### src/rtl/mem_port_arbiter_pkg.sv
// Shared encodings for the fetch/data memory port arbiter.
package mem_port_arbiter_pkg;

  typedef enum logic [1:0] {
    IDLE    = 2'd0,
    BUSY_IF = 2'd1,
    BUSY_D  = 2'd2
  } state_t;

  typedef enum logic {
    GRANT_IF = 1'b0,
    GRANT_D  = 1'b1
  } grant_t;

  localparam int TIMEOUT_DEF = 16;

endpackage

### src/rtl/rr_arbiter2.sv
// Two-way round-robin picker: on contention the side not granted last time wins.
module rr_arbiter2 (
  input  logic [1:0] req,
  input  logic       last,
  output logic       grant,
  output logic       any
);

  assign any = |req;
  // req[0] = fetch, req[1] = data; grant is 1 for data
  assign grant = (&req) ? ~last : req[1];

endmodule

### src/rtl/mem_port_arbiter.sv
// Shares one single-ported memory between instruction fetch and data load/store,
// with round-robin arbitration and a per-transaction watchdog.
module mem_port_arbiter
  import mem_port_arbiter_pkg::*;
#(
  parameter int ADDR_W  = 32,
  parameter int DATA_W  = 32,
  parameter int TIMEOUT = TIMEOUT_DEF
) (
  input  logic              clk,
  input  logic              rst_n,
  input  logic              if_req,
  input  logic [ADDR_W-1:0] if_addr,
  output logic [DATA_W-1:0] if_rdata,
  output logic              if_ack,
  input  logic              d_req,
  input  logic              d_we,
  input  logic [3:0]        d_be,
  input  logic [ADDR_W-1:0] d_addr,
  input  logic [DATA_W-1:0] d_wdata,
  output logic [DATA_W-1:0] d_rdata,
  output logic              d_ack,
  output logic              mem_req,
  output logic              mem_we,
  output logic [3:0]        mem_be,
  output logic [ADDR_W-1:0] mem_addr,
  output logic [DATA_W-1:0] mem_wdata,
  input  logic [DATA_W-1:0] mem_rdata,
  input  logic              mem_ready,
  output logic              cpu_stall,
  output logic              timeout_err
);

  state_t     state, state_nxt;
  grant_t     last_grant;
  logic [7:0] cnt;
  logic       grant, any_req, expire, finish;

  rr_arbiter2 u_rr (
    .req   ({d_req, if_req}),
    .last  (last_grant),
    .grant (grant),
    .any   (any_req)
  );

  assign expire    = (cnt == 8'(TIMEOUT - 1));
  assign finish    = mem_ready | expire;
  assign cpu_stall = (if_req & ~if_ack) | (d_req & ~d_ack);

  always_ff @(posedge clk) begin
    if (!rst_n) state <= IDLE;
    else        state <= state_nxt;
  end

  always_comb begin
    state_nxt = state;
    case (state)
      IDLE:           if (any_req) state_nxt = grant_t'(grant) == GRANT_D ? BUSY_D : BUSY_IF;
      BUSY_IF, BUSY_D: if (finish) state_nxt = IDLE;
      default:        state_nxt = IDLE;
    endcase
  end

  always_ff @(posedge clk) begin
    if (!rst_n) begin
      last_grant  <= GRANT_D;
      cnt         <= '0;
      mem_req     <= 1'b0;
      mem_we      <= 1'b0;
      mem_be      <= '0;
      mem_addr    <= '0;
      mem_wdata   <= '0;
      if_rdata    <= '0;
      d_rdata     <= '0;
      if_ack      <= 1'b0;
      d_ack       <= 1'b0;
      timeout_err <= 1'b0;
    end else begin
      if_ack <= 1'b0;
      d_ack  <= 1'b0;
      case (state)
        IDLE: begin
          if (any_req) begin
            mem_req    <= 1'b1;
            cnt        <= '0;
            last_grant <= grant_t'(grant);
            if (grant_t'(grant) == GRANT_D) begin
              mem_addr  <= d_addr;
              mem_we    <= d_we;
              mem_be    <= d_be;
              mem_wdata <= d_wdata;
            end else begin
              mem_addr <= if_addr;
              mem_we   <= 1'b0;
              mem_be   <= 4'hF;
            end
          end
        end
        BUSY_IF, BUSY_D: begin
          if (finish) begin
            mem_req <= 1'b0;
            // an aborted transaction still acks, but with zero data
            if (state == BUSY_IF) begin
              if_ack   <= 1'b1;
              if_rdata <= mem_ready ? mem_rdata : '0;
            end else begin
              d_ack   <= 1'b1;
              d_rdata <= mem_ready ? mem_rdata : '0;
            end
            if (!mem_ready) timeout_err <= 1'b1;
          end else begin
            cnt <= cnt + 8'd1;
          end
        end
        default: ;
      endcase
    end
  end

endmodule

### config.mk
export PLATFORM = asap7
export DESIGN_NAME = mem_port_arbiter
export DESIGN_NICKNAME = d
export VERILOG_FILES = /design/src/rtl/mem_port_arbiter_pkg.sv /design/src/rtl/rr_arbiter2.sv /design/src/rtl/mem_port_arbiter.sv
export SDC_FILE = /design/constraint.sdc
export NUM_CORES = 1
export LEC_CHECK = 0
export BUFFER_PORTS_ARGS = -buffer_cell BUFx2_ASAP7_75t_R
export CORE_ASPECT_RATIO = 2
export CORE_MARGIN = 0.75
export CORE_UTILIZATION = 46
export CORNER = TC
export CTS_CLUSTER_SIZE = 10
export DETAILED_ROUTE_END_ITERATION = 10
export PLACE_DENSITY_LB_ADDON = 0.15
export SYNTH_ARGS = -nofsm -noshare
export SYNTH_HDL_FRONTEND = slang
export SYNTH_SLANG_ARGS = --single-unit
### constraint.sdc
# times in ps, capacitances in fF
create_clock -name clk -period 250 [get_ports clk]
set_clock_uncertainty 20 [all_clocks]
set_input_delay 25 -clock clk [delete_from_list [all_inputs] [get_ports clk]]
set_output_delay 25 -clock clk [all_outputs]
set_load 1 [all_outputs]
### asap7_excerpts/config.mk
# From asap7/config.mk (excerpt)
# The design's config.mk overrides what is set with ?=.
export DONT_USE_CELLS          = *x1p*_ASAP7* *xp*_ASAP7*
export DONT_USE_CELLS          += SDF* ICG*
export IO_PLACER_H             ?= M4
export IO_PLACER_V             ?= M5
export PLACE_DENSITY ?= 0.60
export MIN_ROUTING_LAYER       ?= M2
export MIN_CLK_ROUTING_LAYER   ?= M4
export MAX_ROUTING_LAYER       ?= M7
### asap7_excerpts/tech.lef
# From asap7/lef/asap7_tech_1x_201209.lef (excerpt)
LAYER M1
  TYPE ROUTING ;
  DIRECTION VERTICAL ;
  PITCH 0.036 ;
  WIDTH 0.018 ;
END M1
LAYER M2
  TYPE ROUTING ;
  DIRECTION HORIZONTAL ;
  WIDTH 0.018 ;
  PITCH 0.045 0.036 ;
END M2
LAYER M3
  TYPE ROUTING ;
  DIRECTION VERTICAL ;
  PITCH 0.036 ;
  WIDTH 0.018 ;
END M3
LAYER M4
  TYPE ROUTING ;
  DIRECTION HORIZONTAL ;
  PITCH 0.048 ;
  WIDTH 0.024 ;
END M4
LAYER M5
  TYPE ROUTING ;
  DIRECTION VERTICAL ;
  PITCH 0.048 ;
  WIDTH 0.024 ;
END M5
LAYER M6
  TYPE ROUTING ;
  DIRECTION HORIZONTAL ;
  PITCH 0.064 ;
  WIDTH 0.032 ;
END M6
LAYER M7
  TYPE ROUTING ;
  DIRECTION VERTICAL ;
  PITCH 0.064 ;
  WIDTH 0.032 ;
  TYPE ROUTING ;
  DIRECTION VERTICAL ;
END M7
# From asap7/lef/asap7sc7p5t_28_R_1x_220121a.lef (excerpt)
SITE asap7sc7p5t
  CLASS CORE ;
  SIZE 0.054 BY 0.270 ;
END asap7sc7p5t
### asap7_excerpts/setRC.tcl
# From asap7/setRC.tcl (excerpt)
# kohm/um and fF/um, for estimates until the routed wires are extracted.
set_layer_rc -layer M2 -resistance 4.62311E-02 -capacitance 1.84542E-01
set_layer_rc -layer M3 -resistance 3.63251E-02 -capacitance 1.53955E-01
set_layer_rc -layer M4 -resistance 2.03083E-02 -capacitance 1.89434E-01
set_layer_rc -layer M5 -resistance 1.93005E-02 -capacitance 1.71593E-01
set_layer_rc -layer M6 -resistance 1.18619E-02 -capacitance 1.76146E-01
set_layer_rc -layer M7 -resistance 1.25311E-02 -capacitance 1.47030E-01
set_wire_rc -signal -resistance 3.23151E-02 -capacitance 1.73323E-01
set_wire_rc -clock -resistance 5.13971E-02 -capacitance 1.44549E-01
### asap7_excerpts/cells.lib
/* Parts of the Liberty data used for synthesis and timing (excerpt, values as in the source). It
   holds, for a selection of cell families, the type with the most instances after synthesis. It
   also covers part of the worst setup path after synthesis. Delay tables are given for some arcs of
   that path, cut to the rows and columns near its slews and loads. Of an arc's conditions, only
   those that set its delay on the path are kept. The other tables are samples, cut to their first
   index points. Units and nominal conditions, the same in each file, are given once. Everything
   else is left out. */
/* asap7/lib/NLDM/asap7sc7p5t_INVBUF_RVT_TT_nldm_220122.lib.gz */
library (asap7sc7p5t_INVBUF_RVT_TT_nldm_211120) {
  delay_model : table_lookup;
  capacitive_load_unit (1,ff);
  leakage_power_unit : "1pW";
  time_unit : "1ps";
  voltage_unit : "1V";
  nom_temperature : 25;
  nom_voltage : 0.7;
  operating_conditions (PVT_0P7V_25C) {
    process : 1;
    temperature : 25;
    voltage : 0.7;
  }
  cell (INVx1_ASAP7_75t_R) {
    area : 0.04374;
    leakage_power () {
      value : 51.1588;
    }
    pin (Y) {
      direction : output;
      function : "!A";
      max_capacitance : 46.08;
    }
    pin (A) {
      direction : input;
      capacitance : 0.619928;
    }
  }
}
/* asap7/lib/NLDM/asap7sc7p5t_SEQ_RVT_TT_nldm_220123.lib */
library (asap7sc7p5t_SEQ_RVT_TT_nldm_220123) {
  lu_table_template (delay_template_7x7) {
    variable_1 : input_net_transition;
    variable_2 : total_output_net_capacitance;
  }
  power_lut_template (passive_power_template_7x1) {
    variable_1 : input_transition_time;
  }
  cell (DFFHQNx1_ASAP7_75t_R) {
    area : 0.2916;
    leakage_power () {
      value : 229.737;
    }
    pin (QN) {
      direction : output;
      function : "IQN";
      max_capacitance : 46.08;
      timing () {
        related_pin : "CLK";
        timing_sense : non_unate;
        timing_type : rising_edge;
        cell_fall (delay_template_7x7) {
          index_1 ("5, 10");
          index_2 ("2.88, 5.76");
          values ( \
            "58.9449, 71.3712", \
            "60.6831, 73.1098" \
          );
        }
      }
    }
    pin (CLK) {
      direction : input;
      capacitance : 0.474736;
      internal_power () {
        when : "(!D * !QN)";
        fall_power (passive_power_template_7x1) {
          index_1 ("5, 10, 20");
          values ( \
            "0.573837, 0.570405, 0.564506" \
          );
        }
      }
    }
    pin (D) {
      direction : input;
      capacitance : 0.558822;
    }
    ff (IQN,IQNN) {
      clocked_on : "CLK";
      next_state : "!D";
    }
  }
}
/* asap7/lib/NLDM/asap7sc7p5t_SIMPLE_RVT_TT_nldm_211120.lib.gz */
library (asap7sc7p5t_SIMPLE_RVT_TT_nldm_211120) {
  lu_table_template (delay_template_7x7_x1) {
    variable_1 : input_net_transition;
    variable_2 : total_output_net_capacitance;
  }
  cell (AND2x2_ASAP7_75t_R) {
    area : 0.08748;
    leakage_power () {
      value : 149.786;
    }
    pin (Y) {
      direction : output;
      function : "(A * B)";
      max_capacitance : 92.16;
    }
    pin (A) {
      direction : input;
      capacitance : 0.483326;
    }
    pin (B) {
      direction : input;
      capacitance : 0.526322;
    }
  }
  cell (AND3x1_ASAP7_75t_R) {
    area : 0.08748;
    pin (Y) {
      direction : output;
      function : "(A * B * C)";
      max_capacitance : 46.08;
      timing () {
        related_pin : "C";
        timing_sense : positive_unate;
        timing_type : combinational;
        cell_rise (delay_template_7x7_x1) {
          index_1 ("5, 10, 20");
          index_2 ("0.72, 1.44");
          values ( \
            "23.3016, 27.0503", \
            "24.2844, 28.0267", \
            "26.0358, 29.7683" \
          );
        }
      }
    }
    pin (A) {
      direction : input;
      capacitance : 0.589755;
    }
    pin (B) {
      direction : input;
      capacitance : 0.553015;
    }
    pin (C) {
      direction : input;
      capacitance : 0.55229;
    }
  }
  cell (OR4x2_ASAP7_75t_R) {
    area : 0.11664;
    pin (Y) {
      direction : output;
      function : "(A) + (B) + (C) + (D)";
      max_capacitance : 92.16;
      timing () {
        related_pin : "A";
        timing_sense : positive_unate;
        timing_type : combinational;
        cell_fall (delay_template_7x7_x1) {
          index_1 ("20, 40, 80");
          index_2 ("2.88, 5.76");
          values ( \
            "48.3726, 55.7825", \
            "53.9506, 61.3299", \
            "64.7534, 72.1486" \
          );
        }
      }
    }
    pin (A) {
      direction : input;
      capacitance : 0.594252;
    }
    pin (B) {
      direction : input;
      capacitance : 0.551577;
    }
    pin (C) {
      direction : input;
      capacitance : 0.548324;
    }
    pin (D) {
      direction : input;
      capacitance : 0.565738;
    }
  }
  cell (XOR2x2_ASAP7_75t_R) {
    area : 0.16038;
    pin (Y) {
      direction : output;
      function : "(A * !B) + (!A * B)";
      max_capacitance : 92.16;
      timing () {
        related_pin : "B";
        timing_sense : negative_unate;
        timing_type : combinational;
        when : "A";
        cell_rise (delay_template_7x7_x1) {
          index_1 ("20, 40, 80");
          index_2 ("1.44, 2.88");
          values ( \
            "37.7394, 41.5295", \
            "43.6157, 47.4716", \
            "52.0016, 55.7896" \
          );
        }
      }
    }
    pin (A) {
      direction : input;
      capacitance : 0.920837;
    }
    pin (B) {
      direction : input;
      capacitance : 0.972031;
    }
  }
}
Use of the excerpt's cells after synthesis:

Instances and area
* DFFHQNx1: count 148, total area 43.157 um^2
* INVx1: count 142, total area 6.211 um^2
* AND2x2: count 126, total area 11.022 um^2
* XOR2x2: count 3, total area 0.481 um^2
* AND3x1: count 3, total area 0.262 um^2
* OR4x2: count 1, total area 0.117 um^2
* types not in the excerpt (19): count 314, total area 32.411 um^2
* total: count 737, total area 93.662 um^2

Slew, load and delay along the worst setup path after synthesis:

No wires, ideal clock.

* path kind: register to register
* clock arrival at the launching flip-flop: 0.0 ps

Arc by arc
* DFFHQNx1: timing arc CLK -> QN, edge in and out rise -> fall, input slew 0.0 ps, output load 3.17 fF, cell delay 58.5 ps, arrival at the output 58.5 ps
* OR4x2: timing arc A -> Y, edge in and out fall -> fall, input slew 36.8 ps, output load 4.75 fF, cell delay 57.8 ps, arrival at the output 116.3 ps
* OR2x2: timing arc B -> Y, edge in and out fall -> fall, input slew 29.1 ps, output load 1.65 fF, cell delay 30.5 ps, arrival at the output 146.8 ps
* OR3x1: timing arc B -> Y, edge in and out fall -> fall, input slew 12.4 ps, output load 3.01 fF, cell delay 39.1 ps, arrival at the output 186.0 ps
* XOR2x2: timing arc B -> Y, edge in and out fall -> rise, input slew 27.2 ps, output load 0.55 fF, cell delay 37.5 ps, arrival at the output 223.5 ps
* AND3x1: timing arc C -> Y, edge in and out rise -> rise, input slew 9.5 ps, output load 0.56 fF, cell delay 23.3 ps, arrival at the output 246.8 ps

* arrival: 246.8 ps
* required time: 209.7 ps
* setup slack: -37.1 ps

==> results.sh <==
export IMPL_hold_viol=0
export IMPL_final_max_slew_viol_count=0
export IMPL_viasPerCell=6.25
export IMPL_crit_chain="OR4x2 -> OR2x2 -> OR3x1 -> XOR2x2 -> AND3x1"
export IMPL_crit_required_ps=300
export IMPL_drc_errors=0
export IMPL_clock_path_buffers=2
export IMPL_setup_viol=102
export IMPL_whs_path_depth=5
export IMPL_status="finished, violations left"
export IMPL_finish_instance_area_um2=151
export IMPL_cp_max_fo=4
export IMPL_p_leak_uw=0.149
export IMPL_core_area_um2=201
export IMPL_gr_total_overflow=0
export IMPL_register_area_um2=43.2
export IMPL_ios=276
export IMPL_clk_latency_ps=85
export IMPL_synth_top_cell_by_area="DFFHQNx1"
export IMPL_place_gp_congestion=0.568
export IMPL_final_period_utilization=1.10
export IMPL_grt_max_degree=81
export IMPL_worstRegToRegCells=5
export IMPL_cts_root_buf="BUFx4"
export IMPL_cts_sinks=148
export IMPL_num_vias=9436
export IMPL_rsz0062_at_grt="true"
export IMPL_syn_area_um2=93.7
export IMPL_critPathSlowestCell="OR4x2"
export IMPL_diodes=0
export IMPL_drive_gt1_frac=0.670
export IMPL_yosys_warnings=1
export IMPL_violations="setup timing"
export IMPL_crit_cells=5
export IMPL_layout_setup_ws_ps=-26.2
export IMPL_synthFlopType="DFFHQNx1"
export IMPL_relSlewSlack=0.524
export IMPL_grt_use_total=0.127
export IMPL_p_per_area_nw_per_um2=13900
export IMPL_hold_path_class="in2reg"
export IMPL_area_delta_synth_final_pct=61.1
export IMPL_synth_cell_types=25
export IMPL_initial_core_util=0.467
export IMPL_cap_violations=0
export IMPL_cp_arrival_ps=326
export IMPL_fin_nets=1487
export IMPL_num_rows=74
export IMPL_postRouteAntennaNets=0
export IMPL_finalPower_uw=2090
export IMPL_htreeDepth=4
export IMPL_cts_buffers_inserted=17
export IMPL_io_buffers=275
export IMPL_fin_hold_ws_ps=3.76
export IMPL_synthCells=737
export IMPL_clk_pin_slew_ps=15
export IMPL_drt_iter0_drc=173
export IMPL_crit_buf_inv=0
export IMPL_crit_type="reg2reg"
export IMPL_synth_area_leaders="DFFHQNx1, AND2x2, OA211x2"
export IMPL_synth_area_per_cell_um2=0.127
export IMPL_fillerInstances=947
export IMPL_syn_nets=875
export IMPL_wl_per_cell_um=1.92
export IMPL_wl_um=2900
export IMPL_cts_tree="built"
export IMPL_fmax_mhz=3620
export IMPL_fin_crit_ps=276
export IMPL_multiInputGateArea_um2=39.8
export IMPL_startpoint_type="flop"
export IMPL_worstMarginPinSlew_ps=152
export IMPL_die_w_um=11.6
export IMPL_dp_hpwl_um=1670
export IMPL_grt_pass1_vias=8752
export IMPL_peakVddDrop_v=0.00918
export IMPL_cp_top_family="simple AND/OR/NAND/NOR gates"
export IMPL_ys_seq_area_frac=0.461
export IMPL_endpoint_kind="flop"
export IMPL_drt_pass1_iterations=4
export IMPL_ys_seq_elements=148
export IMPL_grt_pass1_wl_um=4150
export IMPL_dieArea_um2=251
export IMPL_placed_area_um2=118
export IMPL_worst_path_largest_cell_delay_ps=57
export IMPL_dieHeight_um=21.7
export IMPL_async_flop_share=0
export IMPL_synth_top_area_frac=0.461
final cells by class:
cell class                 count  area share
timing repair buffer         652       0.341
sequential                   148       0.286
multi-input combinational    388       0.264
inverter                     142      0.0413
clock buffer                  25      0.0349
tap                          148      0.0286
clock inverter                 7     0.00416
final timing paths:
path,startpoint,endpoint,slack [ps]
setup / recovery,cnt[0]$_SDFFE_PN0P_,cnt[6]$_SDFFE_PN0P_,-26
hold / removal,d_addr[29],mem_addr[29]$_SDFFE_PN0P_,4
setup reg to reg,cnt[0]$_SDFFE_PN0P_,cnt[6]$_SDFFE_PN0P_,-26
hold reg to reg,timeout_err$_SDFFE_PN0P_,timeout_err$_SDFFE_PN0P_,48
kinds of logic (layout without fill, tap and decap cells):
family | count (synthesis) | in the layout | share of synthesized area
AO/OA/AOI/OAI | 193 | 193 | 0.229
flip-flops | 148 | 148 | 0.461
AND/OR/NAND/NOR | 190 | 191 | 0.186
buffers and inverters | 202 | 826 | 0.118
XOR/XNOR | 4 | 4 | 0.00685
placed cells by master (no fill, tap or decap), types with 3 or more instances in the layout:
master and instances:
BUFx3 34, AND4x1 5, AO32x1 66, NAND2x1 4, AO21x1 32, OA211x2 68, OR3x1 34, OAI21x1 10
INVx1 141, XOR2x2 3, DFFHQNx1 148, BUFx12f 6, OR2x2 3, BUFx24 4, BUFx6f 25, BUFx2 587
AND2x4 9, BUFx10 18, AND2x2 125, AND3x1 3, OA21x2 13, INVx3 4
per-stage QoR:
step,utilization,instances,setup WS [ps],TNS (ps)
after global placement,0.589,1141,-27.1,-884
after detailed placement,0.589,1141,-28.6,-956
after floorplan,-,737,-36.3,-1367
after CTS,0.711,1420,-24.0,-1195
after global routing,0.752,1510,-30.0,-2357
final,0.752,1510,-26.2,-1393
worst register-to-register path, stage by stage, from the launching register on:
cell and delay, ps:
DFFHQNx1 54, OR4x2 57, OR2x2 30, OR3x1 39
XOR2x2 38, AND3x1 24
synth_stat cells (2+ instances only):
library cell    n
NAND2x1         5
BUFx2          53
AO22x1          2
XOR2x2          3
BUFx6f          6
DFFHQNx1      148
AOI21x1         2
AND3x1          3
OA211x2        68
OAI21x1        10
AO21x1         32
AND2x4          8
AND4x1          5
AND2x2        126
OA21x2         13
OR3x1          34
OR2x2           3
INVx1         142
NOR2x1          3
AO32x1         66
what timing repair did:
item                                    CTS  global route
pin swaps                                15            45
setup buffers                             8             7
endpoints found under the hold margin   148            56
cloned                                    2            10
hold buffers                            237            74
endpoints found under the setup margin  106           128
resized for setup                        12            35
power by group:
part	switching [uW]	leakage (uW)	internal (uW)	total, uW
sequential	17.1	0.0330	786	803
combinational	229	0.108	323	551
clock	288	0.00864	452	740
flip-flops by register name, summed over array words and instances (netlist names):
signal,count
mem_be,4
last_grant,1
mem_addr,32
timeout_err,1
if_rdata,32
state,2
if_ack,1
mem_wdata,32
mem_req,1
d_rdata,32
d_ack,1
cnt,8
mem_we,1
metal layers:
metal  track usage  up-vias  wire length, um
M6               0        0                0
M5          0.0455        0              143
M7               0        -                0
M4          0.0492      167              303
M2           0.235     4843              887
M3           0.283      735             1560
M1               -     3691                -
Power figures use the tool's default switching activity.
